File: config.mk
export PLATFORM = ihp-sg13g2
export DESIGN_NAME = mem_stage_lsu
export DESIGN_NICKNAME = d
export VERILOG_FILES = /design/src/rtl/mem_stage_lsu.sv
export SDC_FILE = /design/constraint.sdc
export NUM_CORES = 1
export LEC_CHECK = 0
export BUFFER_PORTS_ARGS = -buffer_cell sg13g2_buf_2
export CAP_MARGIN = 20
export CORE_UTILIZATION = 40
export DETAILED_ROUTE_END_ITERATION = 10
export PLACE_DENSITY_LB_ADDON = 0.3
export SLEW_MARGIN = 20
export SYNTH_ARGS = -nofsm -noshare
export SYNTH_HDL_FRONTEND = slang
export SYNTH_SLANG_ARGS = --single-unit
export TNS_END_PERCENT = 20
File: constraint.sdc
create_clock -name clk -period 1.17 [get_ports clk]
set_input_delay 0.0585 -clock clk [delete_from_list [all_inputs] [get_ports clk]]
set_output_delay 0.0585 -clock clk [all_outputs]
set_load 0.005 [all_outputs]
File: src/rtl/mem_stage_lsu.sv
// mem_stage_lsu: MEM-stage load/store unit. Runs one req/ack data-memory
// transaction at a time, lane-aligns stores and extends loads, stalling until done.
module mem_stage_lsu (
  input  logic        clk,
  input  logic        resetn,
  input  logic        i_valid,
  input  logic [31:0] i_instr,
  input  logic [31:0] i_addr,
  input  logic [31:0] i_store_data,
  input  logic        i_LL_bit,
  input  logic        i_flush,
  output logic        o_dmem_req,
  output logic        o_dmem_we,
  output logic [31:0] o_dmem_addr,
  output logic [31:0] o_dmem_wdata,
  output logic [3:0]  o_dmem_be,
  input  logic        i_dmem_ack,
  input  logic [31:0] i_dmem_rdata,
  output logic        o_stall,
  output logic        o_result_valid,
  output logic [31:0] o_result,
  output logic        o_except_valid,
  output logic [4:0]  o_except_cause,
  output logic        o_LL_set,
  output logic        o_LL_clear
);
  localparam logic [5:0] OP_LB  = 6'h20;
  localparam logic [5:0] OP_LH  = 6'h21;
  localparam logic [5:0] OP_LW  = 6'h23;
  localparam logic [5:0] OP_LBU = 6'h24;
  localparam logic [5:0] OP_LHU = 6'h25;
  localparam logic [5:0] OP_LL  = 6'h30;
  localparam logic [5:0] OP_SB  = 6'h28;
  localparam logic [5:0] OP_SH  = 6'h29;
  localparam logic [5:0] OP_SW  = 6'h2B;
  localparam logic [5:0] OP_SC  = 6'h38;

  typedef enum logic [1:0] {IDLE = 2'd0, REQ = 2'd1, DONE = 2'd2, DRAIN = 2'd3} state_t;

  function automatic logic is_load(input logic [5:0] op);
    case (op)
      OP_LB, OP_LH, OP_LW, OP_LBU, OP_LHU, OP_LL: is_load = 1'b1;
      default:                                    is_load = 1'b0;
    endcase
  endfunction

  function automatic logic is_store(input logic [5:0] op);
    case (op)
      OP_SB, OP_SH, OP_SW, OP_SC: is_store = 1'b1;
      default:                    is_store = 1'b0;
    endcase
  endfunction

  function automatic logic misaligned(input logic [5:0] op, input logic [1:0] lo);
    case (op)
      OP_LH, OP_LHU, OP_SH:       misaligned = lo[0];
      OP_LW, OP_LL, OP_SW, OP_SC: misaligned = (lo != 2'b00);
      default:                    misaligned = 1'b0;
    endcase
  endfunction

  function automatic logic [3:0] lane_be(input logic [5:0] op, input logic [1:0] lo);
    case (op)
      OP_LB, OP_LBU, OP_SB: lane_be = 4'b0001 << lo;
      OP_LH, OP_LHU, OP_SH: lane_be = lo[1] ? 4'b1100 : 4'b0011;
      default:              lane_be = 4'b1111;
    endcase
  endfunction

  function automatic logic [31:0] lane_wdata(input logic [5:0] op, input logic [31:0] d);
    case (op)
      OP_SB:   lane_wdata = {4{d[7:0]}};
      OP_SH:   lane_wdata = {2{d[15:0]}};
      default: lane_wdata = d;
    endcase
  endfunction

  function automatic logic [31:0] load_extend(input logic [5:0] op, input logic [1:0] lo,
                                              input logic [31:0] w);
    logic [7:0]  b;
    logic [15:0] h;
    case (lo)
      2'd0:    b = w[7:0];
      2'd1:    b = w[15:8];
      2'd2:    b = w[23:16];
      default: b = w[31:24];
    endcase
    h = lo[1] ? w[31:16] : w[15:0];
    case (op)
      OP_LB:   load_extend = {{24{b[7]}}, b};
      OP_LBU:  load_extend = {24'd0, b};
      OP_LH:   load_extend = {{16{h[15]}}, h};
      OP_LHU:  load_extend = {16'd0, h};
      default: load_extend = w;
    endcase
  endfunction

  state_t      state_r, state_next_s;
  logic [5:0]  op_r;
  logic [1:0]  lo_r;
  logic [29:0] addr_r;
  logic [31:0] wdata_r, rdata_r;
  logic [3:0]  be_r;
  logic [5:0]  opcode_s;
  logic        accept_s, start_s;
  logic        unused_s;

  assign opcode_s = i_instr[31:26];
  assign unused_s = ^i_instr[25:0];
  // Reset also blocks acceptance so every output reads 0 while resetn is low.
  assign accept_s = resetn & i_valid & ~i_flush & (is_load(opcode_s) | is_store(opcode_s));

  // Next-state and output decode
  always_comb begin
    state_next_s   = state_r;
    start_s        = 1'b0;
    o_dmem_req     = 1'b0;
    o_dmem_we      = 1'b0;
    o_dmem_addr    = 32'd0;
    o_dmem_wdata   = 32'd0;
    o_dmem_be      = 4'd0;
    o_stall        = 1'b0;
    o_result_valid = 1'b0;
    o_result       = 32'd0;
    o_except_valid = 1'b0;
    o_except_cause = 5'd0;
    o_LL_set       = 1'b0;
    o_LL_clear     = 1'b0;
    case (state_r)
      IDLE: begin
        if (!accept_s) begin
          state_next_s = IDLE;
        end else if (misaligned(opcode_s, i_addr[1:0])) begin
          o_except_valid = 1'b1;
          o_except_cause = is_load(opcode_s) ? 5'd4 : 5'd5;
        end else if ((opcode_s == OP_SC) && !i_LL_bit) begin
          o_result_valid = 1'b1;
          o_LL_clear     = 1'b1;
        end else begin
          o_stall      = 1'b1;
          start_s      = 1'b1;
          state_next_s = REQ;
        end
      end
      REQ, DRAIN: begin
        // A request once raised is held until acked, even across a flush.
        o_dmem_req   = 1'b1;
        o_stall      = 1'b1;
        o_dmem_we    = is_store(op_r);
        o_dmem_addr  = {addr_r, 2'b00};
        o_dmem_wdata = wdata_r;
        o_dmem_be    = be_r;
        if (i_dmem_ack) begin
          state_next_s = ((state_r == REQ) && !i_flush) ? DONE : IDLE;
        end else if (i_flush) begin
          state_next_s = DRAIN;
        end else begin
          state_next_s = state_r;
        end
      end
      DONE: begin
        state_next_s = IDLE;
        if (i_flush) begin
          o_result_valid = 1'b0;
        end else if (op_r == OP_SC) begin
          o_result_valid = 1'b1;
          o_result       = 32'd1;
          o_LL_clear     = 1'b1;
        end else if (is_load(op_r)) begin
          o_result_valid = 1'b1;
          o_result       = rdata_r;
          o_LL_set       = (op_r == OP_LL);
        end else begin
          o_result_valid = 1'b0;
        end
      end
      default: state_next_s = IDLE;
    endcase
  end

  // State register, transaction latch and load-data capture
  always_ff @(posedge clk or negedge resetn) begin
    if (!resetn) begin
      state_r <= IDLE;
      op_r    <= 6'd0;
      lo_r    <= 2'd0;
      addr_r  <= 30'd0;
      wdata_r <= 32'd0;
      be_r    <= 4'd0;
      rdata_r <= 32'd0;
    end else begin
      state_r <= state_next_s;
      if (start_s) begin
        op_r    <= opcode_s;
        lo_r    <= i_addr[1:0];
        addr_r  <= i_addr[31:2];
        wdata_r <= lane_wdata(opcode_s, i_store_data);
        be_r    <= lane_be(opcode_s, i_addr[1:0]);
      end
      if ((state_r == REQ) && i_dmem_ack) begin
        rdata_r <= load_extend(op_r, lo_r, i_dmem_rdata);
      end
    end
  end
endmodule

==> summary.txt, run 1 <==
Run status
  – Outcome: finished with violations
  – Failing checks: max-fanout violations, negative setup slack

Cells and area
  – Final nets: 1138
  – Fraction of final layout cells sized beyond drive strength 1: 0.331
  – Post-route cell area: 0.0159 mm²
  – Number of diodes: 0
  – Synth-to-Final Area Change: 44.6%
  – Util after Layout: 0.592

Synth
  – Yosys warns: 1
  – Mapped cell area: 0.0110 mm²
  – Mux share of post-synthesis cell area: 0.143
  – Count leader, synth: dfrbpq_1
  – Register area share after synthesis: 0.480
  – Ys flop type: dfrbpq_1
  – Synthesized area per cell: 17.9 µm²
  – Gate Count Post-Synth: 616
  – Largest family of logic cells by synthesized area: simple AND/OR/NAND/NOR gates
  – Compound-Gate Fraction of Synth Area: 0.102
  – Synth area leader: dfrbpq_1
  – Commonest cells post-synth: 108 x dfrbpq_1, 97 x and2_1, 85 x mux2_1, 44 x nand2_1, 40 x a22oi_1
  – Ranking of synthesized cells by area: dfrbpq_1 48%, mux2_1 14%, and2_1 8.0%
  – Xor and xnor area share after synthesis: 0.00132
  – Post-synthesis simple-gate area fraction: 0.190
  – Library cells used by synthesis: 31
  – Area share of the leading cell type in the synthesized netlist: 0.480
  – Seq cells post-synth: 108

Detailed routing
  – Wire per inst: 27.5 µm
  – 1st-iter DRT viols: 262
  – Via Count: 5580
  – DRT Pass-1 Iters: 4
  – Drt drc: 0
  – Post-route ant nets: 0
  – Total routed wirelength: 27.7 mm
  – Post-DR vias/cell: 5.55

Die
  – Chip width: 201 µm
  – N_taps: 0
  – Initial core utilization: 0.410
  – Ports: 246
  – Core area: 0.0269 mm²
  – Core Rows: 43
  – Die area: 0.0404 mm²
  – Die Y: 201 µm

Clock network
  – CTS clk-pin slew, worst paths: 0.03 ns
  – Later-pin clock latency in the skew report: 0.29 ns
  – CTS H-tree depth: 4
  – Root Buffer: buf_8
  – Clk buf depth: 2
  – CTS tree: done
  – Sink Count: 108
  – Num CTS Buffers: 17

Power
  – Sequential fraction of design power: 0.582
  – Clock Power Share: 0.301
  – VDD IR-drop max: 7580 µV
  – Int Pwr: 8560 µW
  – Pwr Total: 10300 µW
  – Leak Pwr: 0.836 µW
  – Comb power frac: 0.117
  – Switching Share: 0.171
  – NetSw: 1770 µW
  – Power Density: 648 mW/mm²

Worst setup path
  – CP startpoint kind: register
  – Crit Path Class: reg2out
  – Crit-path max FO: 2
  – Crit Reg-Reg Startpoint: state_r[1]
  – Most used cell, CP: buf_1
  – R2R Path End: wdata_r[24]
  – CP Cell Sequence: nor2_2 -> nand4_1 -> buf_1 -> nand2b_1 -> o21ai_1 -> buf_1 -> buf_2
  – Critical path capture point type: output pin
  – R2R cell count: 9
  – Slowest stage cell on the critical path: dfrbpq_2
  – Flop-to-flop setup slack: -0.12 ns
  – Critical Path Max Stage Delay: 0.18 ns
  – Critical path arrival: 1.26 ns
  – CP required: 1.11 ns

Placed design
  – Detail Placement HPWL: 21.4 mm
  – Cell Area, Placed: 0.0135 mm²
  – GP Congestion: 0.593
  – Port Buffers: 214
  – Post-Place Setup Slack: -0.0447 ns

STA
  – Setup WS post-layout: -0.144 ns
  – Setup violators final: 99
  – Fin. Hold Viols: 0
  – RSZ-0062 raised after global routing: true
  – Hold slack: 0.0156 ns
  – Fmax achieved: 761 MHz
  – Final min period: 1.31 ns
  – Final Cycle Share: 1.12
  – Worst-Margin Slew: 0.221 ns
  – Pins over their fanout limit: 1
  – Fin. max-slew vios: 0
  – Slew Limit Headroom: 0.912
  – Clock Skew: 0.00221 ns

Flow run
  – Total of max-cap violations: 0

Global routing
  – First-pass GRT wire length: 41.0 mm
  – Vias in the first global route: 5915
  – Largest net degree at the start of global routing: 17
  – GRT Total Usage: 0.0895
  – Antenna violations before repair: 0
  – Total grt overflow: 0

Worst hold path
  – Hold Path Origin: i_addr[1]
  – Worst min-delay path category: in2reg
  – Hold Path Stages: 2
  – Hold EP: lo_r[1]
==> layout make-up <==
cell class	count	area, µm²
Clock buffer	17	749
Inverter	25	138
Tie cell	5	36.3
Sequential cell	108	5300
Timing Repair Buffer	419	4750
Fill cell	1368	11000
Clock inverter	4	21.8
Multi-Input combinational cell	428	4940
==> metal layers <==
metal	vias up	track usage	wire length (µm)
Metal1	2986	-	-
Metal2	2488	0.219	14400
Metal3	106	0.145	12600
Metal4	0	0.00111	685
Metal5	-	0	0
==> worst max-delay path: cells and delay by family, from the launching register on <==
| kind | cells | cell delay, ns |
|---|---|---|
| flops | 1 | 0.18 |
| buf+inv | 3 | 0.29 |
| compound gates | 1 | 0.16 |
| simple gates | 3 | 0.32 |
==> placed cells by master, fill, tap and decap left out, types with 11 or more instances in the layout <==
| cell type | synthesis | layout |
|---|---|---|
| buf_2 | 9 | 242 |
| dfrbpq_1 | 108 | 102 |
| and2_1 | 97 | 95 |
| mux2_1 | 85 | 85 |
| buf_1 | 35 | 78 |
| dlygate4sd3_1 | 0 | 61 |
| nand2_1 | 44 | 41 |
| a22oi_1 | 40 | 40 |
| o21ai_1 | 33 | 33 |
| inv_1 | 25 | 28 |
| buf_16 | 9 | 25 |
| buf_8 | 1 | 19 |
| nor2_1 | 20 | 15 |
| nand2b_1 | 15 | 15 |
| a21oi_1 | 15 | 13 |
| buf_4 | 0 | 11 |
==> cells by family (layout without fill, tap and decap cells) <==
logic type             Yosys count  after routing
AO/OA/AOI/OAI                  107            107
XOR/XNOR                         1              1
buffers and inverters           79            465
flip-flops                     108            108
multiplexers                    86             86
other                            1              5
AND/OR/NAND/NOR                234            234
==> stage by stage <==
stage          setup TNS (ns)  instances
2_1_floorplan          -0.503        620
3_3_place_gp           -0.539        904
3_5_place_dp            -1.53        904
4_1_cts                 -4.44       1000
5_1_grt                -15.75       1006
6_report                -8.89       1006
==> flip-flops by register name (all words and copies together), names as in the netlist <==
| name | cells |
|---|---|
| addr_r | 30 |
| be_r | 4 |
| lo_r | 2 |
| op_r | 6 |
| rdata_r | 32 |
| state_r | 2 |
| wdata_r | 32 |
==> worst max path at each step <==
| stage | startpoint | endpoint | slack, ns | depth (start not counted) |
|---|---|---|---|---|
| detailed placement | i_instr[30] | wdata_r[21] | -0.04 | 9 |
| floorplan | state_r[1] | lo_r[1] | -0.009 | 9 |
| global route | op_r[1] | o_result[0] | -0.23 | 8 |
| finish | state_r[1] | o_LL_clear | -0.14 | 7 |
| global placement | i_instr[30] | lo_r[1] | -0.02 | 9 |
| CTS | op_r[0] | o_result_valid | -0.14 | 8 |
==> repair_timing <==
item / 4_1_cts / 5_1_grt
hold buffers: 61 / 0
setup buffers: 14 / 6
endpoints found under the setup margin: 164 / 153
endpoints found under the hold margin: 66 / 0
pin swaps: 9 / 10
resized for setup: 32 / 52
==> power by group through the flow <==
stage / Combinational, µW / Sequential, µW / Clock (µW)
6_report: 1210 / 6010 / 3100
5_1_grt: 1330 / 6060 / 3300
4_1_cts: 1160 / 6010 / 3160
3_5_place_dp: 985 / 6050 / 0
3_3_place_gp: 962 / 6060 / 0
2_1_floorplan: 634 / 5970 / 0
(Power assumes the default switching activity.)
==> inputs of run 2 (changes only) <==
ABC_AREA = 0   (was default)
SKIP_CTS_REPAIR_TIMING = 1   (was default)
==> run 2 against run 1 <==
The flow still finishes with violations (max-fanout violations, negative setup slack). Die area stayed put. Critical path depth unchanged. Sequential power hardly changed. Non-clock buffer count down 14. Final area decreased by 3.3%. Utilization fell by 2.0 points. Critical endpoint unchanged. Worst setup slack improved by 0.011 ns. Maximum frequency is 0.81% higher. First-iteration DRC count is 8.8% higher. Largest cell class unchanged. Wire length fell by 1.8%. Sequential share of layout area is 1.1 points higher.
==> summary.txt, run 2 (synthesized netlist as in run 1, its figures left out) <==
Clock network
  – Sink Count: 108 (unchanged)
  – Clk buf depth: 2 (unchanged)
  – Num CTS Buffers: 17 (unchanged)
  – Later-pin clock latency in the skew report: 0.30 ns (about the same)
  – CTS H-tree depth: 4 (unchanged)
  – Root Buffer: buf_8
  – CTS tree: done
  – CTS clk-pin slew, worst paths: 0.03 ns (about the same)

Placed design
  – Cell Area, Placed: 0.0135 mm² (unchanged)
  – GP Congestion: 0.593 (unchanged)
  – Inst Count DP: 904 (unchanged)
  – Detail Placement HPWL: 21.4 mm (unchanged)
  – Post-Place Setup Slack: -0.0447 ns (unchanged)
  – Port Buffers: 214 (unchanged)

STA
  – Final Cycle Share: 1.11 (-0.00908)
  – Pins over their fanout limit: 1 (unchanged)
  – Slew Limit Headroom: 0.912 (about the same)
  – Fin. Hold Viols: 0 (unchanged)
  – Setup violators final: 85 (-14%)
  – Fin. max-slew vios: 0 (unchanged)
  – Fmax achieved: 767 MHz (+0.81%)
  – Final min period: 1.30 ns (-0.0106 ns)
  – Worst-Margin Slew: 0.221 ns (-0.000415 ns)
  – RSZ-0062 raised after global routing: true
  – Clock Skew: 0.00275 ns (+0.000540 ns)
  – Setup WS post-layout: -0.133 ns (+0.0106 ns)

Die
  – N_taps: 0 (unchanged)
  – Ports: 246 (unchanged)
  – Initial core utilization: 0.410 (unchanged)
  – Die Y: 201 µm (unchanged)
  – Core Rows: 43 (unchanged)
  – Chip width: 201 µm (unchanged)
  – Core area: 0.0269 mm² (unchanged)
  – Die area: 0.0404 mm² (unchanged)

Power
  – Power Density: 667 mW/mm² (+2.9%)
  – Pwr Total: 10300 µW (-0.51%)
  – Leak Pwr: 0.856 µW (+2.5%)
  – VDD IR-drop max: 9400 µV (+24%)

Cells and area
  – Fraction of final layout cells sized beyond drive strength 1: 0.315 (-0.0165)
  – Number of diodes: 0 (unchanged)
  – Util after Layout: 0.572 (-0.0195)
  – Leading cell types in the layout, fill and taps excluded: 237 x buf_2, 101 x dfrbpq_1, 97 x and2_1
  – Biggest regs: rdata_r x32, wdata_r x32, addr_r x30
  – Post-route insts no fill: 992 (-1.4%)
  – Final nets: 1124 (-1.2%)
  – Synth-to-Final Area Change: 39.8%
  – Commonest non-fill, non-tap cell in the layout: buf_2
  – Fill count: 1411 (+3.1%)
  – Post-route cell area: 0.0154 mm² (-3.3%)

Global routing
  – First-pass GRT wire length: 38.2 mm (-6.7%)
  – GRT Total Usage: 0.0836 (-0.00593)
  – Largest net degree at the start of global routing: 17 (unchanged)
  – Antenna violations before repair: 0 (unchanged)
  – Vias in the first global route: 5597 (-5.4%)
  – Total grt overflow: 0 (unchanged)

Detailed routing
  – Post-DR vias/cell: 5.50 (-0.88%)
  – Metal4 WL: 404 µm (-41%)
  – Wl on Metal2: 14.3 mm (-0.48%)
  – Post-route ant nets: 0 (unchanged)
  – Drt drc: 0 (unchanged)
  – DRT Pass-1 Iters: 4 (unchanged)
  – Routed wl Metal3: 12.5 mm (-1.2%)
  – Total routed wirelength: 27.2 mm (-1.8%)
  – Wire per inst: 27.4 µm (-0.43%)
  – Via Count: 5454 (-2.3%)
  – 1st-iter DRT viols: 285 (+8.8%)

Worst setup path
  – Most used cell, CP: buf_1
  – Slowest stage cell on the critical path: dfrbpq_2
  – Critical path capture point type: output pin
  – R2R Path End: wdata_r[24]
  – Critical path arrival: 1.24 ns (-0.02 ns)
  – R2R cell count: 8 (-1)
  – Flop-to-flop setup slack: -0.07 ns (+0.05 ns)
  – Critical Path Max Stage Delay: 0.18 ns (about the same)
  – Crit Path Class: reg2out
  – CP Cell Sequence: nor2_2 -> nand4_1 -> buf_1 -> nand2b_1 -> o21ai_1 -> buf_1 -> buf_2
  – Crit-path max FO: 2 (unchanged)
  – Crit Reg-Reg Startpoint: state_r[1]
  – CP required: 1.11 ns (about the same)
  – CP startpoint kind: register

Run status
  – Failing checks: max-fanout violations, negative setup slack
  – Outcome: finished with violations

Worst hold path
  – Hold Path Stages: 3 (+1)
  – Hold EP: rdata_r[12]
  – Hold Path Origin: i_dmem_rdata[12]
  – Worst min-delay path category: in2reg

Flow run
  – Total of max-cap violations: 0 (unchanged)
-- run 2: cell count changes in the layout (fill, tap and decap cells not counted), sizes merged --
cell         change
buf             -12
dlygate4sd3      -2
-- run 2: worst max path at each step --
stage | slack, ns | depth (start not counted) | end | from
floorplan | -0.009 | 9 | lo_r[1] | state_r[1]
global placement | -0.02 | 9 | lo_r[1] | i_instr[30]
detailed placement | -0.04 | 9 | wdata_r[21] | i_instr[30]
CTS | -0.34 | 6 | o_dmem_addr[14] | state_r[0]
global route | -0.22 | 8 | o_result[20] | op_r[0]
finish | -0.13 | 7 | o_LL_clear | state_r[1]
-- run 2: power by group --
part	internal, µW	switching [µW]
clock	2060	1050
combinational	666	486
sequential	5810	210
total	8530	1750
-- run 2: area by class of cell --
cell class	count	area, µm²	share of cell area
sequential	108	5300	0.344
clock inverter	4	21.8	0.00141
inverter	25	140	0.00907
multi-input combinational	428	4870	0.316
tie	5	36.3	0.00235
timing repair buffer	405	4290	0.279
clock buffer	17	749	0.0486
-- run 2: metal layers --
| metal | GRT usage | share of wire |
|---|---|---|
| Metal5 | 0 | 0 |
| Metal4 | 0 | 0.015 |
| Metal3 | 0.145 | 0.46 |
| Metal2 | 0.193 | 0.53 |
-- run 2: through the flow --
step           setup TNS, ns  hold WS (ns)
5_1_grt               -11.97       0.00254
6_report               -6.09        0.0116
2_1_floorplan         -0.503         0.132
3_3_place_gp          -0.539         0.227
4_1_cts               -22.72       -0.0854
3_5_place_dp           -1.53         0.229
-- run 2: critical path: cells and delay by family, from the launching register on --
| kind | cells | cell delay, ns |
|---|---|---|
| compound gates | 1 | 0.16 |
| buf+inv | 3 | 0.29 |
| flops | 1 | 0.18 |
| simple gates | 3 | 0.31 |
==> inputs of run 3 (changes only) <==
ABC_AREA = 1   (was 0)
==> run 3 against run 2 <==
Die area shrank 0.56%. The flow finishes with violations (negative hold slack, max-fanout violations, negative setup slack). Combinational power grew 59%. Sequential power grew 12%. Highest routed layer is now Metal5.
==> summary.txt, run 3 <==
Worst setup path
  – Crit Path Class: reg2out
  – Flop-to-flop setup slack: -0.15 ns (-0.08 ns)
  – R2R Path End: rdata_r[26]
  – Critical path capture point type: output pin
  – R2R cell count: 10 (+2)
  – Critical path arrival: 1.36 ns (+0.12 ns)
  – Crit Reg-Reg Startpoint: op_r[5]
  – CP startpoint kind: register
  – CP required: 1.11 ns (about the same)
  – Crit-path max FO: 7 (+5)

Die
  – Initial core utilization: 0.408 (-0.00158)
  – Chip width: 200 µm (-0.28%)
  – Core Rows: 43 (unchanged)
  – Die area: 0.0402 mm² (-0.56%)
  – Core area: 0.0268 mm² (-0.29%)
  – Ports: 246 (unchanged)
  – Die Y: 200 µm (-0.28%)
  – N_taps: 0 (unchanged)

Synth
  – Count leader, synth: nand2_1
  – Gate Count Post-Synth: 819 (+33%)
  – Synth area leader: dfrbpq_1
  – Library cells used by synthesis: 28 (-9.7%)
  – Ranking of synthesized cells by area: dfrbpq_1 48%, nand2_1 12%, inv_1 7.7%
  – Register area share after synthesis: 0.483 (+0.00322)
  – Area share of the leading cell type in the synthesized netlist: 0.483 (+0.00322)
  – Seq cells post-synth: 108 (unchanged)
  – Synthesized area per cell: 13.4 µm² (-25%)
  – Yosys warns: 1 (unchanged)
  – Commonest cells post-synth: 178 x nand2_1, 154 x inv_1, 108 x dfrbpq_1, 89 x o21ai_1, 76 x a21oi_1
  – Ys flop type: dfrbpq_1
  – Mapped cell area: 0.0109 mm² (-0.67%)

Global routing
  – Total grt overflow: 0 (unchanged)
  – Vias in the first global route: 6145 (+9.8%)
  – Largest net degree at the start of global routing: 17 (unchanged)
  – Antenna violations before repair: 0 (unchanged)
  – First-pass GRT wire length: 40.5 mm (+5.9%)
  – GRT Total Usage: 0.0893 (+0.00567)

STA
  – Pins over their fanout limit: 1 (unchanged)
  – Clock Skew: 0.0110 ns (+0.00828 ns)
  – Fin. Hold Viols: 1 (+1)
  – Setup violators final: 121 (+42%)
  – Worst-Margin Slew: 0.237 ns (+0.0165 ns)
  – Fmax achieved: 705 MHz (-8.1%)
  – RSZ-0062 raised after global routing: true
  – Slew Limit Headroom: 0.905 (-0.00659)
  – Hold slack: -0.0116 ns (-0.0232 ns)
  – Final min period: 1.42 ns (+0.114 ns)
  – Fin. max-slew vios: 0 (unchanged)
  – Final Cycle Share: 1.21 (+0.0978)
  – Setup WS post-layout: -0.248 ns (-0.114 ns)

Clock network
  – CTS tree: done
  – CTS H-tree depth: 4 (unchanged)
  – Later-pin clock latency in the skew report: 0.31 ns (about the same)
  – Sink Count: 108 (unchanged)
  – Clk buf depth: 2 (unchanged)
  – Root Buffer: buf_8
  – CTS clk-pin slew, worst paths: 0.03 ns (about the same)
  – Num CTS Buffers: 17 (unchanged)

Detailed routing
  – Wire per inst: 24.0 µm (-12%)
  – Via Count: 6447 (+18%)
  – DRT Pass-1 Iters: 4 (unchanged)
  – 1st-iter DRT viols: 331 (+16%)
  – Metal4 WL: 739 µm (+83%)
  – Wl on Metal2: 15.4 mm (+7.5%)
  – Post-DR vias/cell: 5.28 (-4.0%)
  – Post-route ant nets: 0 (unchanged)
  – Routed wl Metal3: 13.3 mm (+6.4%)
  – Drt drc: 0 (unchanged)
  – Total routed wirelength: 29.4 mm (+8.1%)

Cells and area
  – Fraction of final layout cells sized beyond drive strength 1: 0.294 (-0.0207)
  – Leading cell types in the layout, fill and taps excluded: 238 x buf_2, 165 x nand2_1, 153 x inv_1
  – Number of diodes: 0 (unchanged)
  – Final nets: 1354 (+20%)
  – Synth-to-Final Area Change: 47.9%
  – Biggest regs: rdata_r x32, wdata_r x32, addr_r x30
  – Post-route insts no fill: 1222 (+23%)
  – Commonest non-fill, non-tap cell in the layout: buf_2

Placed design
  – Inst Count DP: 1110 (+23%)
  – Port Buffers: 214 (unchanged)
  – GP Congestion: 0.586 (-1.1%)
  – Detail Placement HPWL: 22.6 mm (+5.7%)

Worst hold path
  – Hold Path Origin: i_store_data[22]
  – Hold EP: wdata_r[22]
  – Hold Path Stages: 3 (unchanged)
  – Worst min-delay path category: in2reg

Run status
  – Failing checks: negative hold slack, max-fanout violations, negative setup slack
  – Outcome: finished with violations

Flow run
  – Total of max-cap violations: 0 (unchanged)

Power
  – Power Density: 721 mW/mm² (+8.0%)
  – VDD IR-drop max: 22800 µV (+140%)
  – Pwr Total: 11700 µW (+14%)
  – Leak Pwr: 0.800 µW (-6.6%)
## run 3: changes by cell type after synthesis, moves of 11 or more
| cell | delta |
|---|---|
| a22oi_1 | -27 |
| a21oi_1 | +61 |
| buf_4 | +11 |
| mux2_1 | -84 |
| and2_1 | -94 |
| o21ai_1 | +56 |
| nor2_1 | +51 |
| nand2_1 | +134 |
| buf_1 | -11 |
| inv_1 | +129 |
## run 3: critical path: stages (launching register included)
cell and delay, ns:
dfrbpq_1 0.18, inv_2 0.04, nor3_2 0.11, nand2_2 0.08, nor3_2 0.12, nor3_2 0.07, nor2_2 0.08, inv_2 0.04
buf_8 0.09, buf_16 0.08, nor2_1 0.07, buf_2 0.10
## run 3: how the worst max path moves through the flow
stage | slack, ns | end | cells after the start | start
4_1_cts | -0.35 | o_stall | 8 | state_r[0]
6_report | -0.25 | o_result[1] | 11 | op_r[5]
2_1_floorplan | 0.04 | addr_r[27] | 9 | state_r[0]
3_3_place_gp | -0.01 | wdata_r[27] | 8 | i_instr[30]
3_5_place_dp | -0.06 | wdata_r[14] | 8 | state_r[0]
5_1_grt | -0.33 | o_result[1] | 11 | op_r[5]
## run 3: cell type report
type / instances / area, µm²
clock buffers: 17 / 749
repair buffers: 429 / 4810
multi-input cells: 503 / 4410
clock inverters: 4 / 21.8
fillers: 1420 / 10600
inverters: 156 / 862
tie cells: 5 / 36.3
flip-flops and latches: 108 / 5290
## run 3: logic make-up (layout without fill, tap and decap cells)
kind of cell           after synthesis  in the layout  synth area share
AO/OA/AOI/OAI                      187            187             0.162
buffers and inverters              207            606             0.131
flip-flops                         108            108             0.483
multiplexers                         1              1           0.00166
other                                1              5          0.000663
AND/OR/NAND/NOR                    315            315             0.222
## run 3: where the power goes
| group | total, µW | internal [µW] | switching [µW] |
|---|---|---|---|
| sequential | 6720 | 6350 | 375 |
| combinational | 1830 | 951 | 879 |
| clock | 3110 | 2060 | 1050 |
## run 3: per-layer routing
layer / track usage / share of wire / vias to the layer above
Metal1: - / - / 3433
Metal2: 0.209 / 0.52 / 2879
Metal3: 0.153 / 0.45 / 133
Metal4: 0 / 0.025 / 2
Metal5: 0 / 0.00014 / -
## run 3: per-stage QoR
step	utilization	TNS, ns	setup slack (ns)	instance area [µm²]
floorplan	-	0	0.0353	11000
global placement	0.503	-0.0534	-0.0108	13500
detailed placement	0.503	-2.05	-0.0552	13500
CTS	0.532	-20.56	-0.350	14300
global route	0.603	-26.50	-0.330	16200
finish	0.603	-12.87	-0.248	16200
